`config.mk`:
```
export PLATFORM = asap7
export DESIGN_NAME = fifo_flags_flat
export DESIGN_NICKNAME = d
export VERILOG_FILES = /design/src/rtl/fifo_flags_if.sv /design/src/rtl/fifo_flags.sv /design/src/flat_wrapper.sv
export SDC_FILE = /design/constraint.sdc
export NUM_CORES = 1
export LEC_CHECK = 0
export BUFFER_PORTS_ARGS = -buffer_cell BUFx2_ASAP7_75t_R
export CORE_ASPECT_RATIO = 1.2
export CORE_MARGIN = 0.5
export CORE_UTILIZATION = 36
export CORNER = BC
export CTS_BUF_LIST = BUFx8_ASAP7_75t_R
export DETAILED_ROUTE_END_ITERATION = 10
export GPL_TIMING_DRIVEN = 1
export MAX_ROUTING_LAYER = M5
export SLEW_MARGIN = 20
export SYNTH_ARGS = -nofsm -noshare
export SYNTH_HDL_FRONTEND = slang
export SYNTH_SLANG_ARGS = --single-unit
```
`constraint.sdc`:
```
# times in ps, capacitances in fF
create_clock -name clk -period 340 [get_ports clk]
set_clock_uncertainty 15 [all_clocks]
set_input_delay 68 -clock clk [delete_from_list [all_inputs] [get_ports clk]]
set_output_delay 68 -clock clk [all_outputs]
set_load 0.5 [all_outputs]
```
`src/rtl/fifo_flags_if.sv`:
```
// Bus interface for fifo_flags.
// master: producer/consumer side. It drives we/din/re and observes data, flags and count.
// slave:  FIFO side. It accepts requests and drives dout, dout_valid, flags and count.
interface fifo_flags_if #(
  parameter int unsigned DATA_WIDTH = 8,
  parameter int unsigned ADDR_WIDTH = 4
);
  logic                  we;
  logic [DATA_WIDTH-1:0] din;
  logic                  re;
  logic [DATA_WIDTH-1:0] dout;
  logic                  dout_valid;
  logic                  empty;
  logic                  full;
  logic                  almost_empty;
  logic                  almost_full;
  logic [ADDR_WIDTH:0]   count;
  logic                  overflow;
  logic                  underflow;

  modport master (
    output we, din, re,
    input  dout, dout_valid, empty, full, almost_empty, almost_full,
           count, overflow, underflow
  );

  modport slave (
    input  we, din, re,
    output dout, dout_valid, empty, full, almost_empty, almost_full,
           count, overflow, underflow
  );
endinterface

```
`src/rtl/fifo_flags.sv`:
```
// Parametrised synchronous FIFO with occupancy count, almost flags,
// a read-data valid strobe and sticky overflow/underflow error flags.
// Ports:
//   clk  - single clock, rising edge
//   rst  - synchronous active-high reset
//   bus  - fifo_flags_if.slave. Inputs are we, din and re. Outputs are dout,
//          dout_valid, empty, full, almost_empty, almost_full, count,
//          overflow and underflow.
module fifo_flags #(
  parameter int unsigned DATA_WIDTH = 8,
  parameter int unsigned ADDR_WIDTH = 4,
  parameter int unsigned AF_LEVEL   = (2 ** ADDR_WIDTH) - 2,
  parameter int unsigned AE_LEVEL   = 2
) (
  input logic          clk,
  input logic          rst,
  fifo_flags_if.slave  bus
);

  localparam int unsigned DEPTH = 2 ** ADDR_WIDTH;
  localparam int unsigned CW    = ADDR_WIDTH + 1;

  logic [DATA_WIDTH-1:0] mem [DEPTH];
  logic [ADDR_WIDTH-1:0] w_ptr;
  logic [ADDR_WIDTH-1:0] r_ptr;
  logic [CW-1:0]         count_q;
  logic [CW-1:0]         count_d;
  logic [DATA_WIDTH-1:0] dout_q;
  logic                  dout_valid_q;
  logic                  overflow_q;
  logic                  underflow_q;
  logic                  empty_c;
  logic                  full_c;
  logic                  wr_ok;
  logic                  re_ok;

  // Accept logic and next count.
  // When the FIFO is full, a write is still accepted if a read frees a slot
  // in the same cycle.
  always_comb begin
    empty_c = (count_q == '0);
    full_c  = (count_q == CW'(DEPTH));
    re_ok   = bus.re && !empty_c;
    wr_ok   = bus.we && (!full_c || re_ok);
    count_d = count_q;
    case ({wr_ok, re_ok})
      2'b10:   count_d = count_q + CW'(1);
      2'b01:   count_d = count_q - CW'(1);
      default: count_d = count_q;
    endcase
  end

  // Pointers, count, read data and sticky error flags.
  always_ff @(posedge clk) begin
    if (rst) begin
      w_ptr        <= '0;
      r_ptr        <= '0;
      count_q      <= '0;
      dout_q       <= '0;
      dout_valid_q <= 1'b0;
      overflow_q   <= 1'b0;
      underflow_q  <= 1'b0;
    end else begin
      count_q      <= count_d;
      dout_valid_q <= re_ok;
      if (wr_ok) w_ptr <= w_ptr + ADDR_WIDTH'(1);
      if (re_ok) begin
        r_ptr  <= r_ptr + ADDR_WIDTH'(1);
        dout_q <= mem[r_ptr];
      end
      if (bus.we && !wr_ok) overflow_q  <= 1'b1;
      if (bus.re && !re_ok) underflow_q <= 1'b1;
    end
  end

  // Storage is not reset.
  // On a simultaneous read and write at full, both pointers address the same slot.
  // The read samples the old entry before the write lands.
  always_ff @(posedge clk) begin
    if (!rst && wr_ok) mem[w_ptr] <= bus.din;
  end

  assign bus.dout         = dout_q;
  assign bus.dout_valid   = dout_valid_q;
  assign bus.count        = count_q;
  assign bus.empty        = empty_c;
  assign bus.full         = full_c;
  assign bus.almost_empty = (count_q <= CW'(AE_LEVEL));
  assign bus.almost_full  = (count_q >= CW'(AF_LEVEL));
  assign bus.overflow     = overflow_q;
  assign bus.underflow    = underflow_q;

endmodule

```
`src/flat_wrapper.sv`:
```
// flat-port wrapper written by rule: the top's interface ports become plain ports
module fifo_flags_flat 
#(
  parameter int unsigned DATA_WIDTH = 8,
  parameter int unsigned ADDR_WIDTH = 4,
  parameter int unsigned AF_LEVEL   = (2 ** ADDR_WIDTH) - 2,
  parameter int unsigned AE_LEVEL   = 2
)
  (clk, rst, bus_we, bus_din, bus_re, bus_dout, bus_dout_valid, bus_empty, bus_full, bus_almost_empty, bus_almost_full, bus_count, bus_overflow, bus_underflow);
  fifo_flags_if #(.DATA_WIDTH(DATA_WIDTH), .ADDR_WIDTH(ADDR_WIDTH)) bus_i ();
  input logic clk;
  input logic rst;
  input wire logic [$bits(bus_i.we)-1:0] bus_we;
  input wire logic [$bits(bus_i.din)-1:0] bus_din;
  input wire logic [$bits(bus_i.re)-1:0] bus_re;
  output wire logic [$bits(bus_i.dout)-1:0] bus_dout;
  output wire logic [$bits(bus_i.dout_valid)-1:0] bus_dout_valid;
  output wire logic [$bits(bus_i.empty)-1:0] bus_empty;
  output wire logic [$bits(bus_i.full)-1:0] bus_full;
  output wire logic [$bits(bus_i.almost_empty)-1:0] bus_almost_empty;
  output wire logic [$bits(bus_i.almost_full)-1:0] bus_almost_full;
  output wire logic [$bits(bus_i.count)-1:0] bus_count;
  output wire logic [$bits(bus_i.overflow)-1:0] bus_overflow;
  output wire logic [$bits(bus_i.underflow)-1:0] bus_underflow;
  assign bus_i.we = bus_we;
  assign bus_i.din = bus_din;
  assign bus_i.re = bus_re;
  assign bus_dout = bus_i.dout;
  assign bus_dout_valid = bus_i.dout_valid;
  assign bus_empty = bus_i.empty;
  assign bus_full = bus_i.full;
  assign bus_almost_empty = bus_i.almost_empty;
  assign bus_almost_full = bus_i.almost_full;
  assign bus_count = bus_i.count;
  assign bus_overflow = bus_i.overflow;
  assign bus_underflow = bus_i.underflow;
  fifo_flags #(.DATA_WIDTH(DATA_WIDTH), .ADDR_WIDTH(ADDR_WIDTH), .AF_LEVEL(AF_LEVEL), .AE_LEVEL(AE_LEVEL)) u_core (.clk(clk), .rst(rst), .bus(bus_i));
endmodule
```
`asap7_excerpts/config.mk`:
```
# From asap7/config.mk (excerpt)
# A value set with ?= is a default, which the design's own settings replace.
export DONT_USE_CELLS          = *x1p*_ASAP7* *xp*_ASAP7*
export DONT_USE_CELLS          += SDF* ICG*
export MIN_ROUTING_LAYER       ?= M2
export MIN_CLK_ROUTING_LAYER   ?= M4
export MAX_ROUTING_LAYER       ?= M7
```
`asap7_excerpts/tech.lef`:
```
# From asap7/lef/asap7_tech_1x_201209.lef (excerpt)
LAYER M1
  TYPE ROUTING ;
  DIRECTION VERTICAL ;
  PITCH 0.036 ;
  WIDTH 0.018 ;
END M1
LAYER M2
  TYPE ROUTING ;
  DIRECTION HORIZONTAL ;
  WIDTH 0.018 ;
  PITCH 0.045 0.036 ;
END M2
LAYER M3
  TYPE ROUTING ;
  DIRECTION VERTICAL ;
  PITCH 0.036 ;
  WIDTH 0.018 ;
END M3
LAYER M4
  TYPE ROUTING ;
  DIRECTION HORIZONTAL ;
  PITCH 0.048 ;
  WIDTH 0.024 ;
END M4
LAYER M5
  TYPE ROUTING ;
  DIRECTION VERTICAL ;
  PITCH 0.048 ;
  WIDTH 0.024 ;
END M5
LAYER M6
  TYPE ROUTING ;
  DIRECTION HORIZONTAL ;
  PITCH 0.064 ;
  WIDTH 0.032 ;
END M6
LAYER M7
  TYPE ROUTING ;
  DIRECTION VERTICAL ;
  PITCH 0.064 ;
  WIDTH 0.032 ;
  TYPE ROUTING ;
  DIRECTION VERTICAL ;
END M7
# From asap7/lef/asap7sc7p5t_28_R_1x_220121a.lef (excerpt)
SITE asap7sc7p5t
  CLASS CORE ;
  SIZE 0.054 BY 0.270 ;
END asap7sc7p5t
```
`asap7_excerpts/setRC.tcl`:
```
# From asap7/setRC.tcl (excerpt)
# Resistance in kohm and capacitance in fF, per um of wire. Final timing uses extracted values instead.
set_layer_rc -layer M2 -resistance 4.62311E-02 -capacitance 1.84542E-01
set_layer_rc -layer M3 -resistance 3.63251E-02 -capacitance 1.53955E-01
set_layer_rc -layer M4 -resistance 2.03083E-02 -capacitance 1.89434E-01
set_layer_rc -layer M5 -resistance 1.93005E-02 -capacitance 1.71593E-01
set_layer_rc -layer M6 -resistance 1.18619E-02 -capacitance 1.76146E-01
set_layer_rc -layer M7 -resistance 1.25311E-02 -capacitance 1.47030E-01
set_wire_rc -signal -resistance 3.23151E-02 -capacitance 1.73323E-01
set_wire_rc -clock -resistance 5.13971E-02 -capacitance 1.44549E-01
```
`asap7_excerpts/cells.lib`:
```
/* An excerpt, not the whole library; the values are those that the flow read. Cells: for some kinds
   of gate, the type with the most total area after synthesis of run 1. Some cells of the worst
   setup path after layout of run 1 are included. Some of that path's arcs have their delay table,
   in full. Further tables are examples, with their first few index points only. All files have the
   units and conditions of the first. Everything else is left out. */
/* asap7/lib/NLDM/asap7sc7p5t_AO_RVT_FF_nldm_211120.lib.gz */
library (asap7sc7p5t_AO_RVT_FF_nldm_211120) {
  delay_model : table_lookup;
  capacitive_load_unit (1,ff);
  leakage_power_unit : "1pW";
  time_unit : "1ps";
  voltage_unit : "1V";
  nom_temperature : 0;
  nom_voltage : 0.77;
  operating_conditions (PVT_0P77V_0C) {
    process : 1;
    temperature : 0;
    voltage : 0.77;
  }
  cell (AO21x1_ASAP7_75t_R) {
    area : 0.08748;
    leakage_power () {
      value : 82.0151;
    }
    pin (Y) {
      direction : output;
      function : "(A1 * A2) + (B)";
      max_capacitance : 46.08;
    }
    pin (A1) {
      direction : input;
      capacitance : 0.620008;
      rise_capacitance : 0.620008;
      fall_capacitance : 0.611597;
    }
    pin (A2) {
      direction : input;
      capacitance : 0.634173;
      rise_capacitance : 0.634173;
      fall_capacitance : 0.634001;
    }
    pin (B) {
      direction : input;
      capacitance : 0.634463;
      rise_capacitance : 0.626818;
      fall_capacitance : 0.634463;
    }
  }
}
/* asap7/lib/NLDM/asap7sc7p5t_OA_RVT_FF_nldm_211120.lib.gz */
library (asap7sc7p5t_OA_RVT_FF_nldm_211120) {
  cell (OA21x2_ASAP7_75t_R) {
    area : 0.10206;
    leakage_power () {
      value : 118.393;
    }
    pin (Y) {
      direction : output;
      function : "(A1 * B) + (A2 * B)";
      max_capacitance : 92.16;
    }
    pin (A1) {
      direction : input;
      capacitance : 0.618357;
      rise_capacitance : 0.61012;
      fall_capacitance : 0.618357;
    }
    pin (A2) {
      direction : input;
      capacitance : 0.64849;
      rise_capacitance : 0.64849;
      fall_capacitance : 0.648421;
    }
    pin (B) {
      direction : input;
      capacitance : 0.636321;
      rise_capacitance : 0.636321;
      fall_capacitance : 0.629252;
    }
  }
}
/* asap7/lib/NLDM/asap7sc7p5t_SIMPLE_RVT_FF_nldm_211120.lib.gz */
library (asap7sc7p5t_SIMPLE_RVT_FF_nldm_250407) {
  lu_table_template (delay_template_7x7) {
    variable_1 : input_net_transition;
    variable_2 : total_output_net_capacitance;
  }
  power_lut_template (power_template_7x7) {
    variable_1 : input_transition_time;
    variable_2 : total_output_net_capacitance;
  }
  cell (NAND2x1_ASAP7_75t_R) {
    area : 0.08748;
    cell_leakage_power : 73.0228;
    leakage_power () {
      value : 73.0228;
    }
    pin (Y) {
      direction : output;
      function : "(!A) + (!B)";
      max_capacitance : 46.08;
      internal_power () {
        related_pin : "B";
        rise_power (power_template_7x7) {
          index_1 ("5, 10");
          index_2 ("0.72, 1.44, 2.88");
          values ( \
            "0.258992, 0.283162, 0.305277", \
            "0.236216, 0.257186, 0.281577" \
          );
        }
      }
    }
    pin (A) {
      direction : input;
      capacitance : 1.07898;
      rise_capacitance : 1.07898;
      fall_capacitance : 1.04531;
    }
    pin (B) {
      direction : input;
      capacitance : 1.08055;
      rise_capacitance : 1.07894;
      fall_capacitance : 1.08055;
    }
  }
  cell (OR3x1_ASAP7_75t_R) {
    area : 0.08748;
    pin (Y) {
      direction : output;
      function : "(A) + (B) + (C)";
      max_capacitance : 46.08;
      timing () {
        related_pin : "C";
        timing_sense : positive_unate;
        timing_type : combinational;
        cell_fall (delay_template_7x7) {
          index_1 ("5, 10, 20, 40, 80, 160, 320");
          index_2 ("0.72, 1.44, 2.88, 5.76, 11.52, 23.04, 46.08");
          values ( \
            "19.7481, 22.3152, 26.5745, 33.9556, 47.627, 74.3527, 127.546", \
            "20.6325, 23.1986, 27.4568, 34.8433, 48.5186, 75.2448, 128.466", \
            "22.3352, 24.8895, 29.1497, 36.5426, 50.231, 76.9363, 130.167", \
            "24.8863, 27.5249, 31.9081, 39.4055, 53.1461, 79.8719, 133.097", \
            "28.8688, 31.6153, 36.1276, 43.787, 57.6517, 84.5071, 137.781", \
            "35.5537, 38.5003, 43.2339, 51.0964, 65.1403, 92.0723, 145.468", \
            "46.9844, 50.262, 55.4162, 63.687, 78.1133, 105.19, 158.615" \
          );
        }
      }
    }
    pin (A) {
      direction : input;
      capacitance : 0.653695;
      rise_capacitance : 0.653695;
      fall_capacitance : 0.652467;
    }
    pin (B) {
      direction : input;
      capacitance : 0.613187;
      rise_capacitance : 0.60146;
      fall_capacitance : 0.613187;
    }
    pin (C) {
      direction : input;
      capacitance : 0.646268;
      rise_capacitance : 0.633163;
      fall_capacitance : 0.646268;
    }
  }
}
/* asap7/lib/NLDM/asap7sc7p5t_SEQ_RVT_FF_nldm_220123.lib */
library (asap7sc7p5t_SEQ_RVT_FF_nldm_220123) {
  lu_table_template (delay_template_7x7) {
    variable_1 : input_net_transition;
    variable_2 : total_output_net_capacitance;
  }
  power_lut_template (passive_power_template_7x1) {
    variable_1 : input_transition_time;
  }
  cell (DFFHQNx1_ASAP7_75t_R) {
    area : 0.2916;
    leakage_power () {
      value : 150.698;
    }
    pin (QN) {
      direction : output;
      function : "IQN";
      max_capacitance : 46.08;
      timing () {
        related_pin : "CLK";
        timing_sense : non_unate;
        timing_type : rising_edge;
        cell_fall (delay_template_7x7) {
          index_1 ("5, 10, 20, 40, 80, 160, 320");
          index_2 ("0.72, 1.44, 2.88, 5.76, 11.52, 23.04, 46.08");
          values ( \
            "32.221, 35.789, 41.5655, 50.4255, 65.2031, 92.4605, 145.878", \
            "33.746, 37.3171, 43.095, 51.954, 66.7169, 93.9906, 147.409", \
            "36.461, 40.0331, 45.8049, 54.6668, 69.46, 96.7046, 150.123", \
            "40.3932, 43.9543, 49.7248, 58.5865, 73.3693, 100.627, 154.045", \
            "45.564, 49.1282, 54.8955, 63.7651, 78.5317, 105.809, 159.231", \
            "52.3004, 55.8437, 61.6145, 70.4879, 85.2735, 112.537, 165.966", \
            "60.604, 64.1543, 69.9242, 78.7897, 93.5819, 120.861, 174.31" \
          );
        }
      }
    }
    pin (CLK) {
      direction : input;
      capacitance : 0.52201;
      rise_capacitance : 0.517449;
      fall_capacitance : 0.52201;
      internal_power () {
        when : "(!D * !QN)";
        fall_power (passive_power_template_7x1) {
          index_1 ("5, 10");
          values ( \
            "0.729938, 0.724046" \
          );
        }
      }
    }
    pin (D) {
      direction : input;
      capacitance : 0.62135;
      rise_capacitance : 0.62135;
      fall_capacitance : 0.619256;
    }
    ff (IQN,IQNN) {
      clocked_on : "CLK";
      next_state : "!D";
    }
  }
}
```
=== Cells and area after synthesis of run 1, for the excerpt's cell types ===
{| class="wikitable"
|+ Cells by type
! cell !! number !! area of all instances (um2)
|-
| DFFHQNx1 || 152 || 44.323
|-
| NAND2x1 || 144 || 12.597
|-
| OA21x2 || 95 || 9.696
|-
| AO21x1 || 60 || 5.249
|-
| OR3x1 || 31 || 2.712
|-
| types not in the excerpt (31) || 332 || 32.120
|-
| all cells || 814 || 106.696
|}

=== Slew, load and delay along the final worst setup path of run 1 ===
With extracted wires. A load is pins plus wire; the timer also models wire resistance, so a delay can differ from the table's value at that load.

* Path kind: register to register
* Launch clock arrival: 49.3 ps

{| class="wikitable"
|+ Arc by arc
! cell !! pins !! transitions !! wire delay to the input (ps) !! slew at the input (ps) !! load (fF) !! cell delay (ps)
|-
| DFFHQNx1 || CLK to QN || rise to fall || 0.0 || 13.2 || 5.08 || 50.6
|-
| AND5x2 || D to Y || fall to fall || 0.3 || 36.7 || 6.02 || 35.4
|-
| OR3x1 || C to Y || fall to fall || 1.2 || 21.3 || 3.85 || 31.7
|-
| INVx1 || A to Y || fall to rise || 0.3 || 24.8 || 4.33 || 21.2
|-
| FAx1 || CI to CON || rise to fall || 0.4 || 31.4 || 1.31 || 20.6
|-
| INVx1 || A to Y || fall to rise || 0.1 || 26.7 || 2.55 || 16.6
|-
| FAx1 || CI to CON || rise to fall || 0.3 || 21.7 || 0.81 || 16.1
|-
| INVx1 || A to Y || fall to rise || 0.0 || 22.8 || 2.38 || 15.1
|-
| OAI21x1 || B to Y || rise to fall || 0.2 || 19.8 || 0.67 || 9.5
|-
| OA22x2 || B2 to Y || fall to fall || 0.0 || 10.9 || 1.01 || 19.8
|-
| XNOR2x2 || B to Y || fall to rise || 0.1 || 7.6 || 0.75 || 19.9
|-
| AND2x2 || B to Y || rise to rise || 0.1 || 7.0 || 0.65 || 13.8
|}

* Data arrival time: 322.4 ps
* Data required time: 368.6 ps
* Path slack: 46.2 ps

==> results.txt, run 1 <==
* Critical Path Max Stage Delay: 51 ps
- Arrival time of the worst setup path: 322 ps
- For this block, the initial DRC count from the detailed router was 140.
* Cts bufs inserted: 17
- End of the critical path: u_core.bus.count[3]
- Beginning of the critical path: u_core.bus.count[2]
* Synthesized instance count: 814
- Synth area leader: DFFHQNx1_ASAP7_75t_R
* Final WL: 2.07 mm
- Outcome: completed
* Detailed-routing wirelength on M2: 886 um
* Syn. warnings: 1
- Later-pin clock latency in the skew report: 50 ps
- Setup repair after global routing missed its margin: false
- Setup violations remaining at the end of the flow were counted as 0.
* Initial cell density of the core: 0.366
- Area share of the largest cell type after synthesis: 0.415
* Data required time of the critical path: 369 ps
* Number of unique standard cell types used by synthesis: 36
* Number of post-CTS setup repair buffers: 0
* Max clock buf depth: 2
- The filler cells instantiated in the layout total 1379.
* Synth Net Count: 828
- The final number of max-transition violations was 0.
- Post-layout minimum cycle time: 294 ps
- The via count of the first global-routing pass was 5888.
* Nets: 818
* Type of element launching the critical path: flop
- Worst Reg2Reg Path Length in Cells: 11
* Critical Path End Type: flop
* Total number of vias: 6812
- In the routed layout, each cell is associated on average with a via count of 7.13.
* Number of gates resized after CTS: 0
- In this run the critical register-to-register path is captured at u_core.bus.count[3].
- Number of H-tree levels: 4
- Clock tree synthesis selected as its root buffer the cell BUFx8_ASAP7_75t_R.
- Largest fanout on the critical path: 7
* M4 layer wire length in the routed design: 125 um
* Leakage dissipation: 71.2 nW
* Final setup TNS: 0 ps
- Clock tree sinks: 152
- Netlist Area Pre-Place: 107 um^2
* Cells taking the most area after synthesis: DFFHQNx1_ASAP7_75t_R 42%, NAND2x1_ASAP7_75t_R 12%, OA21x2_ASAP7_75t_R 9.1%
- Reg clk slew, reported paths: 13 ps
- Uppermost layer routed: M5
- In this run the count of I/O pins placed on the die edge is 32.
- TritonCTS built the clock tree.
* Ratio of cells with drive above 1 in the final layout: 0.340
- In the global route stage, overall resource usage came out at 0.101.
- Cell Pwr Density: 20400 nW/um^2
- Most instantiated cells after synthesis: 152 x DFFHQNx1_ASAP7_75t_R, 144 x NAND2x1_ASAP7_75t_R, 95 x OA21x2_ASAP7_75t_R
- In the finished design, the share of the clock period the worst path needs comes to 0.864.
* Diodes inserted: 0
- After detailed routing, the average wire length per cell comes to 2.17 um.
- First-pass GRT wire length: 3.19 mm
- Placer's final routability congestion estimate: 0.622
- Max Freq: 3400 MHz
* Mapped Avg Cell Area: 0.131 um^2
* Worst R2R Start: u_core.bus.count[2]
- Design Power: 2.28 mW
* Final core utilization: 0.384
- Cell breakdown of the critical path: AND5x2 -> OR3x1 -> INVx1 -> FAx1 -> INVx1 -> FAx1 -> INVx1 -> OAI21x1 -> OA22x2 -> XNOR2x2 -> AND2x2
* M3 routed wirelength: 1.02 mm
* Core area: 292 um^2
- The area growth from synthesis to layout is 4.87%.
* Most repeated cell in the gate-level netlist after synthesis: DFFHQNx1_ASAP7_75t_R
- During placement, the flow inserted port buffers numbering 31.
- IR analysis of the VDD net gives a maximum drop of 6.35 mV.
- TritonRoute pass-1 iters: 4
- The tool flagged a number of max-cap violations equal to 0.
* Vertical die dimension: 19.9 um
- Dominant cell type by count on the critical path: INVx1_ASAP7_75t_R
- Critical Setup Path Class: flop to flop
- The number of hold-slack violations in the final timing report was 0.
- Total die area: 332 um^2
- For this run, asynchronously set or reset flops after synthesis account for 0.
- The path class of the tightest hold or removal check is flop to flop.
- Slack of the worst reg-to-reg path: 46 ps
- Number of nets still failing antenna checks after routing: 0
- Synthesis-stage register bit count: 152
- Horizontal die dimension: 16.7 um
* Leftover overflow at the end of global routing: 0
* Slew margin rel.: 0.509
* DRC Markers: 0
* Portion of the post-synthesis area used by sequential elements: 0.415
- Maximum number of pins on one net before global-route repair: 38
* DPL Wire Length: 1.37 mm
* Num rows: 69
- Transition time at the pin with the least slew margin: 157 ps
- Area taken by multi-input logic gates: 52.6 um^2
- For this design, the CTS-stage hold fixing added 0 buffers.
- Among all flip-flop cells after synthesis, the most frequent one is DFFHQNx1_ASAP7_75t_R.
* Slowest stage cell on the critical path: DFFHQNx1_ASAP7_75t_R
* Sequential Area: 44.3 um^2
## cell type report
type / instances / share of cell area
sequential: 152 / 0.396
clock inverter: 13 / 0.0122
timing repair buffer: 40 / 0.0278
inverter: 71 / 0.0281
multi-input combinational: 522 / 0.470
tap: 138 / 0.0360
clock buffer: 19 / 0.0297
## flip-flops by register name (all words and copies together) (netlist names)
name	flops
u_core.w_ptr	4
u_core.bus.underflow	1
u_core.bus.dout_valid	1
u_core.bus.dout	8
u_core.r_ptr	4
u_core.mem	128
u_core.bus.count	5
u_core.bus.overflow	1
## metrics by stage
stage / instances / hold slack (ps) / setup slack, ps / area (um^2)
after CTS: 955 / 18.6 / 48.8 / 112
after floorplan: 814 / 20.3 / 58.1 / 107
after global routing: 955 / 20.4 / 40.3 / 112
after detailed placement: 923 / 21.5 / 31.9 / 107
final: 955 / 21.5 / 46.2 / 112
after global placement: 923 / 21.2 / 35.5 / 107
## cell families (layout without fill, tap and decap cells)
logic type / Yosys count / count (layout) / synth area share
AO/OA/AOI/OAI: 234 / 234 / 0.239
buffers and inverters: 140 / 143 / 0.0918
XOR/XNOR: 5 / 5 / 0.00752
AND/OR/NAND/NOR: 281 / 281 / 0.242
adder cells (fa/ha/maj): 2 / 2 / 0.00383
flip-flops: 152 / 152 / 0.415
## worst min-delay path by stage
stage / start / endpoint / slack [ps] / depth (start not counted)
final: u_core.mem[6][5] / u_core.mem[6][5] / 22 / 1
after floorplan: u_core.mem[6][0] / u_core.mem[6][0] / 20 / 1
after CTS: rst / u_core.bus.count[4] / 19 / 2
after detailed placement: u_core.mem[6][0] / u_core.mem[6][0] / 22 / 1
after global placement: u_core.mem[6][0] / u_core.mem[6][0] / 21 / 1
after global routing: rst / u_core.bus.count[4] / 20 / 2
## per-layer routing
metal	GRT usage	vias up
M4	0.0208	25
M2	0.182	3828
M6	-	0
M1	-	2702
M7	-	-
M3	0.156	257
M5	0.0193	0
## worst max-delay path, delay by kind of cell, from the launching register on
| family | cells | cell delay [ps] |
|---|---|---|
| xor+xnor | 1 | 20 |
| simple gates | 3 | 81 |
| flops | 1 | 51 |
| fa+ha+maj | 2 | 37 |
| compound gates | 2 | 29 |
| buf+inv | 3 | 53 |
## cell usage in the layout (no fill, tap or decap), drive strengths merged, types with 2 or more instances in the layout
cell,count
AND2,43
AND3,7
AND4,5
AND5,3
AO21,60
AO221,6
AOI221,12
BUF,59
DFFHQN,152
FA,2
INV,83
NAND2,144
NOR2,25
NOR3,2
OA21,95
OA211,47
OAI21,11
OR2,3
OR3,32
OR4,14
OR5,2
XNOR2,5
## power by group
group / total [mW] / switching [mW] / internal [mW] / leakage [nW]
Sequential: 0.978 / 0.0981 / 0.880 / 21.5
Combinational: 0.742 / 0.339 / 0.403 / 45.9
Clock: 0.558 / 0.282 / 0.276 / 3.77
No activity file was read; power rests on OpenSTA's default activity.
==> run 2, diff against run 1 <==
--- a/config.mk
+++ b/config.mk
@@ -14,6 +14,7 @@
 export DETAILED_ROUTE_END_ITERATION = 10
 export GPL_TIMING_DRIVEN = 1
 export MAX_ROUTING_LAYER = M5
+export PLACE_DENSITY = 0.62
 export SLEW_MARGIN = 20
 export SYNTH_ARGS = -nofsm -noshare
 export SYNTH_HDL_FRONTEND = slang
==> run 2 against run 1 <==
Net effect:
- die area stayed put
- utilization is 0.12 points lower
- cell count is 0.21% lower
- non-clock buffer count is 1 lower
- count of clock-buffer cells in the layout is 1 lower
- combinational power is 1% higher
- clock power is 6.5% lower
- worst setup slack worse by 2.4 ps
- first-iteration DRC count is 14% lower
- sequential share of layout area is 0.12 points higher
- critical path type unchanged
- critical endpoint is now u_core.bus.dout[1]
- highest routed layer unchanged
==> results.txt, run 2 (synthesis gave the netlist of run 1 again) <==
- For this configuration, the core starts out at a cell density of 0.366.
* Most common cell after layout, fill and taps aside: DFFHQNx1_ASAP7_75t_R
- In this run the worst path has a maximum fanout of 80.
- Ratio of cells with drive above 1 in the final layout: 0.337
- Max Freq: 3380 MHz
* Reg clk slew, reported paths: 13 ps
- Commonest cells after routing, fill and taps aside: 151 x DFFHQNx1_ASAP7_75t_R, 144 x NAND2x1_ASAP7_75t_R, 95 x OA21x2_ASAP7_75t_R
- Leakage dissipation: 71.4 nW
- Setup repair after global routing left no endpoint under its margin.
- Summing all non-filler instances in the final layout gives an area of 112 um^2.
- Core area: 292 um^2
- Final worst-path cycle share: 0.871
* Total cell area at the placement stage: 107 um^2
- Clock tree sinks: 152
- The worst setup path is captured at a flop.
* Top-level port count: 32
- Final core utilization: 0.382
* Slack of the worst reg-to-reg path: 44 ps
* Total die area: 332 um^2
- Type of element launching the critical path: flop
* Initial drt markers: 121
* Cell breakdown of the critical path: BUFx24 -> OA211x2 -> OR3x1 -> AO221x1 -> OA211x2
* Number of post-CTS setup repair buffers: 0
- Routed WL per cell: 2.13 um
- Number of maximum-capacitance violations: 0
- The register with the most flip-flops in the layout has 128 of them.
- Diodes inserted: 0
- Total number of vias: 6737
- The tightest min-delay check is of the flop to flop type.
* Cts bufs inserted: 17
- Leftover overflow at the end of global routing: 0
* Transition time at the pin with the least slew margin: 177 ps
* Slew margin rel.: 0.446
* Post-layout minimum cycle time: 296 ps
* Setup Viol. Count Final: 0
- Synth-to-layout area growth: 4.54%
- More flip-flops sit in one register than any other, and that register is u_core.mem.
- The initialized floorplan defines 69 standard-cell rows.
* Slowest stage cell on the critical path: DFFHQNx2_ASAP7_75t_R
- TritonCTS built the clock tree.
* DPL Wire Length: 1.34 mm
- Final setup TNS: 0 ps
* Critical Path Max Stage Delay: 65 ps
- The clock reaches the later pin of the worst-skew pair after 49 ps.
- TritonRoute pass-1 iters: 4
- Number of buffers inserted by hold repair at cts: 0
* Number of nets still failing antenna checks after routing: 0
- Number of gates resized after CTS: 0
* DRC Markers: 0
* Maximum VDD drop: 8.57 mV
- The final number of max-transition violations came to 0.
* Max clock buf depth: 2
* Root buf cell: BUFx8_ASAP7_75t_R
- Entering global routing, the biggest net connects 81 pins.
* Number of filler cells placed in the layout: 1390
* Number of buffer cells added on primary ports: 31
- Via count of the first global-routing pass: 5968
* First-pass GRT wire length: 3.16 mm
- Cell Pwr Density: 20200 nW/um^2
- The routed design has 2.03 mm of wire.
- Data required time of the critical path: 373 ps
* Arrival time of the worst setup path: 329 ps
- Nets: 817
- Placer's final routability congestion estimate: 0.613
- Critical Setup Path Class: flop to flop
* Dominant cell type by count on the critical path: OA211x2_ASAP7_75t_R
- Using the TritonRoute via totals, the vias-per-cell ratio works out to 7.07.
- Outcome: completed
- Final Hold Vio Count: 0
- Horizontal die dimension: 16.7 um
* Number of H-tree levels: 4
* Total Routing Usage GR: 0.0990
* Vertical die dimension: 19.9 um
==> run 2: worst max-delay path, delay by kind of cell, from the launching register on <==
kind / cells / cell delay, ps
flops: 1 / 65
buf+inv: 1 / 33
simple gates: 1 / 25
compound gates: 3 / 102
==> run 2: final cells by class <==
cell class              instances  area, um^2  share of cell area
clock buffers                  18        3.15              0.0282
well taps                     138        4.02              0.0361
inverters                      71        3.15              0.0282
clock inverters                13       0.991             0.00889
multi-input cells             522        52.6               0.471
flip-flops and latches        152        44.3               0.398
repair buffers                 39        3.31              0.0297
==> run 2: worst paths after layout <==
path,from,end,cells after the start
min,u_core.mem[6][6],u_core.mem[6][6],1
max,u_core.r_ptr[0],u_core.bus.dout[1],5
min reg2reg,u_core.mem[6][6],u_core.mem[6][6],1
max reg2reg,u_core.r_ptr[0],u_core.bus.dout[1],5
==> run 2: power by group <==
| part | internal (mW) | leakage, nW | switching, mW |
|---|---|---|---|
| sequential | 0.880 | 21.5 | 0.0975 |
| combinational | 0.415 | 46.5 | 0.338 |
| clock | 0.258 | 3.42 | 0.264 |
==> run 2: metal layers <==
metal  vias up  wire, um  global-route usage  share of wire
M7           -         0                   -              0
M6           0         0                   -              0
M5           0        36              0.0199          0.018
M4          31        97              0.0168          0.048
M3         221      1020               0.156           0.50
M2        3787       876               0.178           0.43
M1        2698         -                   -              -
==> run 2: through the flow <==
stage	cells	hold slack [ps]	setup slack, ps	total power, mW
after global routing	953	22.0	40.9	2.32
after floorplan	814	20.3	58.1	1.66
after global placement	922	21.2	35.4	1.75
final	953	21.5	43.9	2.25
after CTS	953	21.1	52.0	2.26
after detailed placement	922	21.5	34.5	1.75
==> run 3, diff against run 2 <==
--- a/config.mk
+++ b/config.mk
@@ -12,7 +12,7 @@
 export CORNER = BC
 export CTS_BUF_LIST = BUFx8_ASAP7_75t_R
 export DETAILED_ROUTE_END_ITERATION = 10
-export GPL_TIMING_DRIVEN = 1
+export GPL_TIMING_DRIVEN = 0
 export MAX_ROUTING_LAYER = M5
 export PLACE_DENSITY = 0.62
 export SLEW_MARGIN = 20
==> run 3 against run 2 <==
Net effect:
- utilization rose by 2.3 points
- count of clock-buffer cells in the layout fell by 1
- cell area rose by 6.0%
- critical endpoint is now u_core.bus.count[3]
- largest power group unchanged
==> results.txt, run 3 (synthesis gave the netlist of run 1 again) <==
- Outcome: completed
* Later-pin clock latency in the skew report: 50 ps
- Data required time of the critical path: 366 ps
- Dividing the detail-routed via count by the number of cells gives 6.98.
- Top-level port count: 32
- Number of maximum-capacitance violations: 0
* Final Slew Violations: 0
* Critical Path Max Stage Delay: 53 ps
- Slew margin rel.: 0.813
* Final Hold Vio Count: 0
- Setup violations remaining at the end of the flow were counted as 0.
- Dominant cell type by count on the critical path: INVx1_ASAP7_75t_R
- Ratio of cells with drive above 1 in the final layout: 0.384
* Reg clk slew, reported paths: 16 ps
* Diodes inserted: 0
* Cell Pwr Density: 19700 nW/um^2
- Hold crit path type: flop to flop
* Clock tree from TritonCTS: done
- Leakage dissipation: 79.6 nW
- Most common cell after layout, fill and taps aside: DFFHQNx1_ASAP7_75t_R
- The first detailed-routing pass ran for 4 iterations.
- Maximum number of pins on one net before global-route repair: 17
- Placer's final routability congestion estimate: 0.640
- Hold Crit Start: u_core.mem[6][6]
- Final worst-path cycle share: 0.874
* First-pass GRT wire length: 3.54 mm
- The register with the most flip-flops in the layout has 128 of them.
- Total die area: 332 um^2
* Number of H-tree levels: 4
- Transition time at the pin with the least slew margin: 59.9 ps
* Critical Setup Path Class: flop to flop
* Type of element launching the critical path: flop
- Setup repair after global routing left no endpoint under its margin.
- Number of post-CTS setup repair buffers: 0
- The initial utilization of the core area, before any placement, comes to 0.366.
- The count of buffers added on input and output ports is 31.
* Horizontal die dimension: 16.7 um
* Critical Path End Type: flop
* Maximum VDD drop: 7.95 mV
- The critical path starts at u_core.bus.count[2].
- Based on the critical path, the design can be clocked at up to 3360 MHz.
- Largest fanout on the critical path: 7
- Compared with the post-synthesis result, the final layout area differs by 10.8%.
- In this run, CTS created clock tree buffers numbering 17.
- Worst R2R Start: u_core.bus.count[2]
- Number of nets still failing antenna checks after routing: 0
* Root buf cell: BUFx8_ASAP7_75t_R
* Via count of the first global-routing pass: 6359
- Buffers inserted to repair hold after CTS numbered 0.
- Clock tree sinks: 152
* Final core utilization: 0.405
* Leftover overflow at the end of global routing: 0
* Final WL: 2.36 mm
- Once the clock tree was built, the resizer swapped 0 gates to a different size.
* Post-layout minimum cycle time: 297 ps
- Routed WL per cell: 2.33 um
- Cell breakdown of the critical path: AND5x2 -> OR3x1 -> INVx1 -> FAx1 -> INVx1 -> FAx1 -> INVx1 -> OAI21x1 -> OA22x2 -> XNOR2x2 -> AND2x2
- The floorplan step set the die height to 19.9 um.
* Core area: 292 um^2
* Num rows: 69
- Total number of vias: 7087
- Broken down by cell family, the worst path's largest delay share belongs to simple AND/OR/NAND/NOR gates.
* Final setup TNS: 0 ps
- Sum of buffers and inverters on the critical path: 3
* Max clock buf depth: 2
- In the routed design, unresolved DRC markers number 0.
- Slowest stage cell on the critical path: DFFHQNx1_ASAP7_75t_R
- Nets: 878
- The library cells used most frequently in the layout, excluding fill and tap cells, are 152 x DFFHQNx1_ASAP7_75t_R, 144 x NAND2x1_ASAP7_75t_R, 95 x OA21x2_ASAP7_75t_R.
- Initial drt markers: 162
* Arrival time of the worst setup path: 324 ps
- In the global route stage, overall resource usage came out at 0.114.
- Most flop-heavy register: u_core.mem
* DPL Wire Length: 1.78 mm
[run 3: cell types whose count changed in the layout (fill, tap and decap cells not counted), moves of 2 or more]
cell	change
BUFx6f_ASAP7_75t_R	+5
BUFx2_ASAP7_75t_R	+38
BUFx3_ASAP7_75t_R	+14
BUFx12f_ASAP7_75t_R	+5
CKINVDCx5p33_ASAP7_75t_R	+2
INVx3_ASAP7_75t_R	-2
CKINVDCx6p67_ASAP7_75t_R	+2
[run 3: worst register-to-register path, stage by stage (launching register included)]
cell and delay, ps:
DFFHQNx1_ASAP7_75t_R 53, AND5x2_ASAP7_75t_R 37, OR3x1_ASAP7_75t_R 32, INVx1_ASAP7_75t_R 21, FAx1_ASAP7_75t_R 20, INVx1_ASAP7_75t_R 16, FAx1_ASAP7_75t_R 16, INVx1_ASAP7_75t_R 14
OAI21x1_ASAP7_75t_R 10, OA22x2_ASAP7_75t_R 20, XNOR2x2_ASAP7_75t_R 20, AND2x2_ASAP7_75t_R 14
[run 3: cell type report]
type                       instances  area, um^2
clock buffer                      17        2.97
fill                            1419         174
inverter                          71        3.15
timing repair buffer              31        2.26
multi-input combinational        522        52.6
clock inverter                    15        2.29
buffer                            69        6.65
sequential                       152        44.3
tap                              138        4.02
[run 3: power by group]
part	switching, mW	internal [mW]	leakage (nW)
logic	0.381	0.435	54.5
registers	0.0865	0.879	21.4
clock network	0.297	0.258	3.71
[run 3: final timing paths]
path | endpoint | slack (ps) | cells past startpoint
max reg2reg | u_core.bus.count[3] | 43 | 11
max | u_core.bus.count[3] | 43 | 11
min | u_core.mem[6][6] | 22 | 1
min reg2reg | u_core.mem[6][6] | 22 | 1
[run 3: routing by layer]
metal,track usage,routed length [um]
M7,-,0
M6,-,0
M5,0.0202,43
M4,0.0176,114
M3,0.193,1250
M2,0.191,949
[run 3: stage by stage]
| step | hold WS (ps) | std cells | power [mW] | setup WS [ps] | cell area [um^2] |
|---|---|---|---|---|---|
| finish | 21.5 | 1015 | 2.34 | 42.7 | 118 |
| global route | 22.4 | 1015 | 2.40 | 34.2 | 118 |
| CTS | 21.6 | 1015 | 2.34 | 44.7 | 118 |
| detailed placement | 21.3 | 983 | 1.80 | 31.5 | 113 |
| global placement | 21.2 | 983 | 1.80 | 33.2 | 113 |
| floorplan | 20.3 | 814 | 1.66 | 58.1 | 107 |
